### src/rtl/mem_port_arbiter.sv
// Two-port RAM sequencer: port 0 read-only fetch, port 1 load/store, plus a
// one-address-per-cycle zero-fill sweep that owns the RAM while it runs.
module mem_port_arbiter #(
    parameter int                ADDR_W   = 16,
    parameter int                DATA_W   = 8,
    parameter logic [ADDR_W-1:0] CLR_LAST = 16'hFFFF,
    parameter bit                FAIR     = 1'b0
) (
    input  logic              clk,
    input  logic              reset,
    input  logic              p0_req,
    input  logic [ADDR_W-1:0] p0_addr,
    output logic              p0_gnt,
    output logic [DATA_W-1:0] p0_rdata,
    output logic              p0_rvalid,
    input  logic              p1_req,
    input  logic              p1_we,
    input  logic [ADDR_W-1:0] p1_addr,
    input  logic [DATA_W-1:0] p1_wdata,
    output logic              p1_gnt,
    output logic [DATA_W-1:0] p1_rdata,
    output logic              p1_rvalid,
    input  logic              clr_start,
    output logic              clr_busy,
    output logic              clr_done,
    output logic [ADDR_W-1:0] mem_addr,
    output logic [DATA_W-1:0] mem_wdata,
    output logic              mem_we,
    input  logic [DATA_W-1:0] mem_rdata
);

    typedef enum logic {ARB, CLEAR} state_t;

    state_t            state, state_nxt;
    logic [ADDR_W-1:0] cnt;
    logic              rr_pref;

    // Everything combinational is held quiet while reset is asserted so the
    // RAM never sees a stray write or grant during the reset cycle.
    always_comb begin
        state_nxt = state;
        p0_gnt    = 1'b0;
        p1_gnt    = 1'b0;
        mem_addr  = '0;
        mem_wdata = '0;
        mem_we    = 1'b0;
        clr_busy  = 1'b0;
        if (!reset) begin
            case (state)
                ARB: begin
                    if (clr_start) begin
                        state_nxt = CLEAR;
                    end else if (p0_req && (!p1_req || !FAIR || !rr_pref)) begin
                        p0_gnt = 1'b1;
                    end else if (p1_req) begin
                        p1_gnt = 1'b1;
                    end
                    if (p0_gnt) begin
                        mem_addr = p0_addr;
                    end
                    if (p1_gnt) begin
                        mem_addr  = p1_addr;
                        mem_wdata = p1_wdata;
                        mem_we    = p1_we;
                    end
                end
                CLEAR: begin
                    mem_addr = cnt;
                    mem_we   = 1'b1;
                    clr_busy = 1'b1;
                    if (cnt == CLR_LAST) begin
                        state_nxt = ARB;
                    end
                end
                default: state_nxt = ARB;
            endcase
        end
    end

    // Compare-before-increment ends the sweep at CLR_LAST, so an all-ones
    // CLR_LAST never wraps into a second pass.
    always_ff @(posedge clk) begin
        if (reset) begin
            state     <= ARB;
            cnt       <= '0;
            rr_pref   <= 1'b0;
            p0_rdata  <= '0;
            p1_rdata  <= '0;
            p0_rvalid <= 1'b0;
            p1_rvalid <= 1'b0;
            clr_done  <= 1'b0;
        end else begin
            state     <= state_nxt;
            p0_rvalid <= p0_gnt;
            p1_rvalid <= p1_gnt && !p1_we;
            clr_done  <= (state == CLEAR) && (cnt == CLR_LAST);
            if (p0_gnt) begin
                p0_rdata <= mem_rdata;
            end
            if (p1_gnt && !p1_we) begin
                p1_rdata <= mem_rdata;
            end
            if (p0_gnt) begin
                rr_pref <= 1'b1;
            end else if (p1_gnt) begin
                rr_pref <= 1'b0;
            end
            if (state == CLEAR && cnt != CLR_LAST) begin
                cnt <= cnt + 1'b1;
            end else begin
                cnt <= '0;
            end
        end
    end

endmodule

### config.mk
export PLATFORM = ihp-sg13g2
export DESIGN_NAME = mem_port_arbiter
export DESIGN_NICKNAME = d
export VERILOG_FILES = /design/src/rtl/mem_port_arbiter.sv
export SDC_FILE = /design/constraint.sdc
export NUM_CORES = 1
export LEC_CHECK = 0
export ABC_AREA = 1
export BUFFER_PORTS_ARGS = -buffer_cell sg13g2_buf_2
export CORE_ASPECT_RATIO = 1.2
export CORE_UTILIZATION = 49
export CTS_BUF_LIST = sg13g2_buf_8
export DETAILED_ROUTE_END_ITERATION = 10
export HOLD_SLACK_MARGIN = 0.08
export PLACE_DENSITY_LB_ADDON = 0.15
export SKIP_LAST_GASP = 1
export SYNTH_ARGS = -nofsm -noshare
export SYNTH_HDL_FRONTEND = slang
export SYNTH_SLANG_ARGS = --single-unit
### constraint.sdc
create_clock -name clk -period 2.05 [get_ports clk]
set_clock_uncertainty 0.1 [all_clocks]
set_input_delay 0.615 -clock clk [delete_from_list [all_inputs] [get_ports clk]]
set_output_delay 0.615 -clock clk [all_outputs]
set_load 0.05 [all_outputs]
==> results.cfg, run 1 <==
[status]
outcome = finished, violations left
violations = negative setup slack

[timing]
grt_setup_unrepaired = yes
fin_crit_ps = 2150
max_freq_mhz = 465
hold_viol = 0
drv_slew = 0
post-route-period-util = 1.05
setup_viol = 26
fin_ws_ps = -101
worstMarginPinSlew_ps = 292
drv_fanout = 0
relSlewSlack = 0.884
hold_ws_ps = 226

[detailed_routing]
via_per_inst = 5.12
routed-wl-metal4_um = 526
antenna_left = 0
drt-pass1-iter-count = 4
routed.top_layer = Metal4
routed_wl_um = 9590
metal3_length_um = 3460
post_drt_wl_per_cell_um = 22.8
wl_metal2_um = 5610
vias = 2150
drtIter0Drc = 103
drc_errors = 0

[logic_synthesis]
synth_largest_area_cell = dfrbpq_1
ys_warn_count = 1
synth_cells = 229
synth_seq_cells = 36
synth.yosys.seq_area_share = 0.516
synth_area_per_cell_um2 = 14.9
netlist.area_leader.share = 0.516
yosysMostFrequentCell = nand2_1
yosysUniqueCellTypes = 18
synthesis.area_mm2 = 0.00341
synthFlopType = dfrbpq_1
ys_top_cells_by_area = dfrbpq_1 (52%), nand2_1 (11%), nor2b_1 (7.4%)
synth_common_cells = nand2_1 (51), dfrbpq_1 (36), nor2b_1 (28)

[setup_path]
r2r-end = cnt[4]
crit_arrival_ps = 1440
cp-start-kind = primary input
crit_end = mem_addr[9]
cpMaxStageDelayCell = nor2_2
reg2regPathDepth = 12
max_stage_delay_ps = 150
crit_start = reset
crit_required_ps = 1330
crit_type = primary input to output port
endpoint_kind = output port
r2r_start = cnt[0]
worstPathMaxFanout = 8
cp_cell_sequence = buf_16 > nor2_2 > nand2_2 > buf_2 > nor2_2 > buf_8 > nand2_2 > nand3_1 > buf_8
reg2reg_slack_ps = 230

[placed_design]
dp_hpwl_um = 6570
io_buffers = 100
place_congestion = 0.536
place_ws_ps = -90.4

[clock_network]
cts_buffers = 9
clk-insertion-delay-late_ps = 170
clk_pin_slew_ps = 30
cts_tree = built
cts.root.buffer_cell = buf_8
htree_levels = 3
max-clock-path-buffers = 2
cts_hold_buf = 0
clock_sinks = 36

[layout]
multi_input_area_mm2 = 0.00154
antenna_cells = 0
finalNetCount = 472
synthToLayoutAreaGrowth_pct = 66.6
fin_util = 0.863
register_area_mm2 = 0.00176
drive_gt1_frac = 0.360
nFillCells = 225

[global_route]
overflow = 0
grt_pass1_vias = 1967
grt_pass1_wl_um = 12500
grt.total_usage = 0.0827
antenna_found_initial = 0
grt_max_degree = 9

[floorplan]
io_pins = 101
fp.dieH_um = 126
start_util = 0.518
design.die.area_mm2 = 0.0141
core_area_mm2 = 0.00659
nWellTaps = 0
rows = 23
dieWidth_um = 111

[job]
drv_cap = 0

[power_and_ir_drop]
p_per_area_mw_per_mm2 = 302
p_total_w = 0.00172
ir_drop_mv = 1.47
p_leak_nw = 117

[min_path]
hold_path.class = flop to flop
## worst min path at each step
stage | start | end | slack, ps | depth (start not counted)
2_1_floorplan | cnt[15] | clr_done | 180 | 2
6_report | cnt[15] | clr_done | 230 | 2
3_3_place_gp | p1_rdata[2] | p1_rdata[2] | 220 | 2
4_1_cts | p0_rdata[7] | p0_rdata[7] | 230 | 2
5_1_grt | p1_rdata[3] | p1_rdata[3] | 250 | 2
3_5_place_dp | p0_rdata[6] | p0_rdata[6] | 220 | 2
## final cells by class
cell class,count,share of cell area
inverter,20,0.0195
clock buffer,9,0.0373
sequential,36,0.310
multi-input combinational,164,0.270
timing repair buffer,151,0.313
tie,36,0.0459
clock inverter,4,0.00383
## metrics by stage
stage	std cells	setup TNS, ps	instance area [um^2]
after floorplan	264	0	3740
after global placement	383	-555	4800
after detailed placement	383	-1310	4800
after CTS	415	0	5390
after global routing	420	-3060	5690
final	420	-2030	5690
## critical path: cells and delay by family
kind	cells	cell delay [ps]
buf+inv	4	400
simple gates	5	410
## state kept, by name, indices dropped and copies added, names as in the netlist
signal     flops
p1_rvalid      1
p1_rdata       8
p0_rvalid      1
cnt           16
clr_done       1
state          1
p0_rdata       8
## per-layer routing
metal / track usage / up-vias
Metal3: 0.108 / 69
Metal4: 0.00343 / 0
Metal1: - / 1115
Metal5: 0 / -
Metal2: 0.237 / 966
## power breakdown
group,internal (W),switching [W]
Combinational,0.000100,0.000124
Sequential,0.000971,0.00000538
Clock,0.000327,0.000189
Total,0.00140,0.000318
## cell families (layout without fill, tap and decap cells)
family,after synthesis,after routing,share of synthesized area
and+or+nand+nor,117,117,0.290
AOI/OAI and AO/OA,39,39,0.104
DFF,36,36,0.516
buffers and inverters,28,184,0.0537
xor gates and xnor gates,8,8,0.0340
other,1,36,0.00213
## placed cells by master (no fill, tap or decap)
| cell | synthesis | final |
|---|---|---|
| buf_2 | 0 | 80 |
| nand2_1 | 51 | 41 |
| buf_8 | 1 | 39 |
| buf_1 | 7 | 38 |
| dfrbpq_1 | 36 | 36 |
| tiehi | 1 | 36 |
| inv_1 | 20 | 23 |
| nand3_1 | 20 | 20 |
| o21ai_1 | 20 | 20 |
| nor2b_1 | 28 | 20 |
| a21oi_1 | 19 | 19 |
| nand2_2 | 3 | 13 |
| nor2b_2 | 0 | 8 |
| xnor2_1 | 5 | 5 |
| nor2_2 | 1 | 4 |
| nor2_1 | 7 | 4 |
| nand4_1 | 3 | 3 |
| nor3_2 | 3 | 3 |
| xor2_1 | 3 | 3 |
| buf_4 | 0 | 2 |
| inv_2 | 0 | 1 |
| nand2b_1 | 1 | 1 |
| buf_16 | 0 | 1 |
## repair_timing
action | 4_1_cts | 5_1_grt
setup endpoints to repair | 24 | 38
resized for setup | 31 | 36
pin swaps | 1 | 17
setup buffers | 19 | 7
Power figures use the tool's default switching activity.
==> inputs of run 2 (changes only) <==
--- a/config.mk
+++ b/config.mk
@@ -12,6 +12,7 @@
 export CTS_BUF_LIST = sg13g2_buf_8
 export DETAILED_ROUTE_END_ITERATION = 10
 export HOLD_SLACK_MARGIN = 0.08
+export MAX_ROUTING_LAYER = Metal4
 export PLACE_DENSITY_LB_ADDON = 0.15
 export SKIP_LAST_GASP = 1
 export SYNTH_ARGS = -nofsm -noshare
==> constraint.sdc (replaced) <==
create_clock -name clk -period 2.45 [get_ports clk]
set_clock_uncertainty 0.1 [all_clocks]
set_input_delay 0.735 -clock clk [delete_from_list [all_inputs] [get_ports clk]]
set_output_delay 0.735 -clock clk [all_outputs]
set_load 0.05 [all_outputs]
==> results.cfg, run 2 (synthesis results as in run 1) <==
[status]
outcome = finished clean

[setup_path]
crit_type = primary input to output port
reg2reg_slack_ps = 310
crit_arrival_ps = 1510
worstPathMaxFanout = 8
crit_required_ps = 1620
endpoint_kind = output port
cpMaxStageDelayCell = buf_2
max_stage_delay_ps = 150
reg2regPathDepth = 10
cp-start-kind = primary input
cp_cell_sequence = buf_2 > nor2_2 > nand2_2 > nor2_1 > buf_2 > buf_4 > nand2_1 > nand3_1 > buf_2
r2r-end = cnt[2]
r2r_start = cnt[0]
path_common_cell = buf_2

[clock_network]
clk-insertion-delay-late_ps = 170
htree_levels = 3
cts.root.buffer_cell = buf_8
cts_buffers = 9
cts_tree = built
max-clock-path-buffers = 2
clock_sinks = 36
clk_pin_slew_ps = 30

[layout]
largest_register_ffs = 16
synthToLayoutAreaGrowth_pct = 46.2
register_area_mm2 = 0.00176
final_common_cell = buf_2
final_area_mm2 = 0.00499
antenna_cells = 0
largest_register = cnt
drive_gt1_frac = 0.326
fin_util = 0.757
multi_input_area_mm2 = 0.00147
nFillCells = 315
mostFrequentLayoutCells = buf_2 (104), nand2_1 (50), dfrbpq_1 (36), tiehi (36), nor2b_1 (28)
top_regs = cnt: 16 flops, p0_rdata: 8 flops, p1_rdata: 8 flops
finalNetCount = 445
instances_no_fill = 393

[floorplan]
core_area_mm2 = 0.00659
fp.dieH_um = 126
nWellTaps = 0
rows = 23
start_util = 0.518
dieWidth_um = 111
design.die.area_mm2 = 0.0141
io_pins = 101

[timing]
drv_slew = 0
fin_crit_ps = 2350
hold_viol = 0
grt_setup_unrepaired = no
relSlewSlack = 0.894
setup_viol = 0
max_freq_mhz = 426
post-route-period-util = 0.959
drv_fanout = 0
hold_ws_ps = 221
fin_ws_ps = 100
worstMarginPinSlew_ps = 265

[min_path]
hold_path.class = flop to flop
min_path_cells = 2
holdCritStartpoint = cnt[15]
min_to = clr_done

[detailed_routing]
vias = 1904
post_drt_wl_per_cell_um = 20.3
drc_errors = 0
routed_wl_um = 7980
antenna_left = 0
drt-pass1-iter-count = 4
via_per_inst = 4.84
drtIter0Drc = 132

[global_route]
grt.total_usage = 0.112
grt_max_degree = 9
overflow = 0
grt_pass1_vias = 1903
antenna_found_initial = 0
grt_pass1_wl_um = 12000

[placed_design]
dp_hpwl_um = 6710
io_buffers = 100
place_congestion = 0.689
place_ws_ps = 26.5
postPlaceCellArea_mm2 = 0.00472
dp_cells = 378

[power_and_ir_drop]
p_leak_nw = 133
ir_drop_mv = 2.15
p_per_area_mw_per_mm2 = 280

[job]
drv_cap = 0
==> run 2: changes by cell type in the layout (fill, tap and decap cells not counted), moves of 8 or more <==
cell	before	now
buf_1	38	15
buf_2	80	104
buf_8	39	12
nand2_1	41	50
nand2_2	13	4
nor2b_1	20	28
nor2b_2	8	0
==> run 2: cell type report <==
cell class | instances | area share
clock buffers | 9 | 0.0425
clock inverters | 4 | 0.00436
inverters | 20 | 0.0218
multi-input cells | 164 | 0.295
flip-flops and latches | 36 | 0.353
tie cells | 36 | 0.0523
repair buffers | 124 | 0.231
==> run 2: routing by layer <==
layer	track usage	vias to the layer above	wire length, um
Metal1	-	1058	-
Metal2	0.216	815	4610
Metal3	0.118	31	3260
Metal4	0	0	113
Metal5	-	-	0
==> run 2: how the worst max path moves through the flow <==
stage                    from            to  depth (start not counted)
finish                  reset   mem_addr[7]                          9
global placement        reset  mem_addr[12]                          9
floorplan           clr_start  mem_wdata[0]                          5
global route            reset   mem_addr[6]                          9
CTS                     reset   mem_addr[7]                          9
detailed placement      reset  mem_addr[12]                          9
==> run 2: through the flow <==
step / setup TNS, ps / power [W]
after global routing: 0 / 0.00145
after floorplan: -132 / 0.000905
after CTS: 0 / 0.00141
after detailed placement: 0 / 0.000968
final: 0 / 0.00140
after global placement: 0 / 0.000966
==> run 2: repair_timing <==
| action | in CTS | in global routing |
|---|---|---|
| hold buffers | 0 | 0 |
| endpoints found under the hold margin | 0 | 0 |
| setup endpoints to repair | 0 | 13 |
| resized for setup | 0 | 5 |
| setup buffers | 0 | 2 |
==> run 2: critical path: cells and delay by family <==
family / cells / cell delay [ps]
buffers and inverters: 4 / 450
and+or+nand+nor: 5 / 330
==> run 2: where the power goes <==
group          switching, W  internal [W]
logic             0.0000912     0.0000558
registers        0.00000457      0.000813
clock network      0.000159      0.000274
total              0.000255       0.00114
==> inputs of run 3 (changes only) <==
--- a/config.mk
+++ b/config.mk
@@ -8,7 +8,7 @@
 export ABC_AREA = 1
 export BUFFER_PORTS_ARGS = -buffer_cell sg13g2_buf_2
 export CORE_ASPECT_RATIO = 1.2
-export CORE_UTILIZATION = 49
+export CORE_UTILIZATION = 44
 export CTS_BUF_LIST = sg13g2_buf_8
 export DETAILED_ROUTE_END_ITERATION = 10
 export HOLD_SLACK_MARGIN = 0.08
==> constraint.sdc (replaced) <==
create_clock -name clk -period 2.1 [get_ports clk]
set_clock_uncertainty 0.1 [all_clocks]
set_input_delay 0.63 -clock clk [delete_from_list [all_inputs] [get_ports clk]]
set_output_delay 0.63 -clock clk [all_outputs]
set_load 0.02 [all_outputs]
==> results.cfg, run 3 (synthesis results as in run 1) <==
[detailed_routing]
antenna_left = 0
drc_errors = 0
vias = 1870
routed-wl-metal4_um = 85
via_per_inst = 4.61
routed.top_layer = Metal4
metal3_length_um = 3270
drtIter0Drc = 103
drt-pass1-iter-count = 4
routed_wl_um = 8100
post_drt_wl_per_cell_um = 20.0
wl_metal2_um = 4750

[layout]
largest_register = cnt
final_area_mm2 = 0.00513
largest_register_ffs = 16
drive_gt1_frac = 0.325
top_regs = cnt: 16 flops, p0_rdata: 8 flops, p1_rdata: 8 flops
finalNetCount = 458
nFillCells = 411
antenna_cells = 0
mostFrequentLayoutCells = buf_2 (103), nand2_1 (50), dfrbpq_1 (36), tiehi (36), nor2b_1 (28)
synthToLayoutAreaGrowth_pct = 50.2
final_common_cell = buf_2

[floorplan]
rows = 25
nWellTaps = 0
core_area_mm2 = 0.00758
dieWidth_um = 115
start_util = 0.451
fp.dieH_um = 132
io_pins = 101
design.die.area_mm2 = 0.0152

[setup_path]
cp_cell_sequence = buf_2 > nor2_2 > nand2_2 > nor2_2 > buf_4 > buf_8 > nand2_1 > nand3_1 > buf_2
endpoint_kind = output port
cp_num_buf_inv = 4
critPathTopFamily = buffers and inverters
worstPathMaxFanout = 8
crit_start = clr_start
crit_required_ps = 1370
crit_arrival_ps = 1350
reg2reg_slack_ps = 340
cpMaxStageDelayCell = buf_4
max_stage_delay_ps = 120
r2r_start = cnt[0]
cp-start-kind = primary input
crit_type = primary input to output port

[power_and_ir_drop]
ir_drop_mv = 8.00
p_leak_nw = 180
p_seq_frac = 0.592
p_int_w = 0.00134
combPwrFrac = 0.092
power_frac_clock = 0.316
p_switching_w = 0.000271
swShare = 0.169
p_per_area_mw_per_mm2 = 314

[clock_network]
clk_pin_slew_ps = 30
clock_sinks = 36
cts_hold_buf = 0
cts.root.buffer_cell = buf_8
clk-insertion-delay-late_ps = 170
cts_buffers = 9
max-clock-path-buffers = 2
htree_levels = 3
cts_tree = built

[min_path]
hold_path.class = flop to flop
holdCritStartpoint = cnt[15]

[global_route]
grt_pass1_vias = 1935
grt_max_degree = 9
grt_pass1_wl_um = 12300
antenna_found_initial = 0
overflow = 0
grt.total_usage = 0.103

[timing]
max_freq_mhz = 481
fin_ws_ps = 20.6
post-route-period-util = 0.990
drv_fanout = 0
setup_viol = 0
hold_viol = 0
fin_crit_ps = 2080
relSlewSlack = 0.911
drv_slew = 0
worstMarginPinSlew_ps = 224

[job]
drv_cap = 0

[status]
outcome = finished clean

[placed_design]
dp_hpwl_um = 6720
place_ws_ps = -15.2
postPlaceCellArea_mm2 = 0.00480
place_congestion = 0.704
io_buffers = 100
## run 3: cell count changes in the layout (fill, tap and decap cells not counted)
| cell | before | now |
|---|---|---|
| buf_1 | 15 | 26 |
| buf_2 | 104 | 103 |
| buf_4 | 2 | 3 |
| buf_8 | 12 | 14 |
| inv_1 | 24 | 23 |
| inv_2 | 0 | 1 |
| nor2_1 | 5 | 4 |
| nor2_2 | 3 | 4 |
## run 3: stage by stage
step / total power, W / hold WS [ps] / util / TNS [ps] / std cells
after CTS: 0.00161 / 218 / 0.668 / -8.50 / 402
final: 0.00161 / 221 / 0.677 / 0 / 406
after detailed placement: 0.00110 / 209 / 0.634 / -37.5 / 386
after global placement: 0.00110 / 205 / 0.634 / -8.67 / 386
after floorplan: 0.00102 / 181 / - / 0 / 264
after global routing: 0.00166 / 240 / 0.677 / -805 / 406
## run 3: metal layers
| layer | up-vias | GRT usage |
|---|---|---|
| Metal1 | 1083 | - |
| Metal2 | 768 | 0.196 |
| Metal3 | 19 | 0.110 |
| Metal4 | 0 | 0 |
| Metal5 | - | - |
## run 3: worst paths after layout
check	end	cells after the start
setup / recovery	mem_addr[6]	9
hold reg to reg	clr_done	2
hold / removal	clr_done	2
setup reg to reg	cnt[6]	10
## run 3: cell type report
cell class / count / area (um^2) / area share
Clock buffer: 9 / 212 / 0.0414
Clock inverter: 4 / 21.8 / 0.00424
Inverter: 20 / 111 / 0.0216
Multi-Input combinational cell: 164 / 1480 / 0.288
Sequential cell: 36 / 1760 / 0.344
Tie cell: 36 / 261 / 0.0509
Timing Repair Buffer: 137 / 1280 / 0.250
## run 3: power groups by stage
stage	sequential, W	clock, W	combinational (W)
after floorplan	0.000966	0	0.0000582
after global placement	0.000961	0	0.000139
after detailed placement	0.000961	0	0.000141
after CTS	0.000953	0.000519	0.000143
after global routing	0.000953	0.000548	0.000163
final	0.000953	0.000509	0.000148
## run 3: what timing repair did
| action | 4_1_cts | 5_1_grt |
|---|---|---|
| gates cloned | 0 | 0 |
| pin swaps | 0 | 1 |
| hold endpoints to repair | 0 | 0 |
| endpoints found under the setup margin | 9 | 23 |
| setup buffers | 3 | 4 |
| gates resized for setup | 1 | 8 |
## run 3: worst min-delay path, delay by kind of cell (launching register included)
kind / cells / cell delay [ps]
DFF: 1 / 180
and+or+nand+nor: 2 / 100
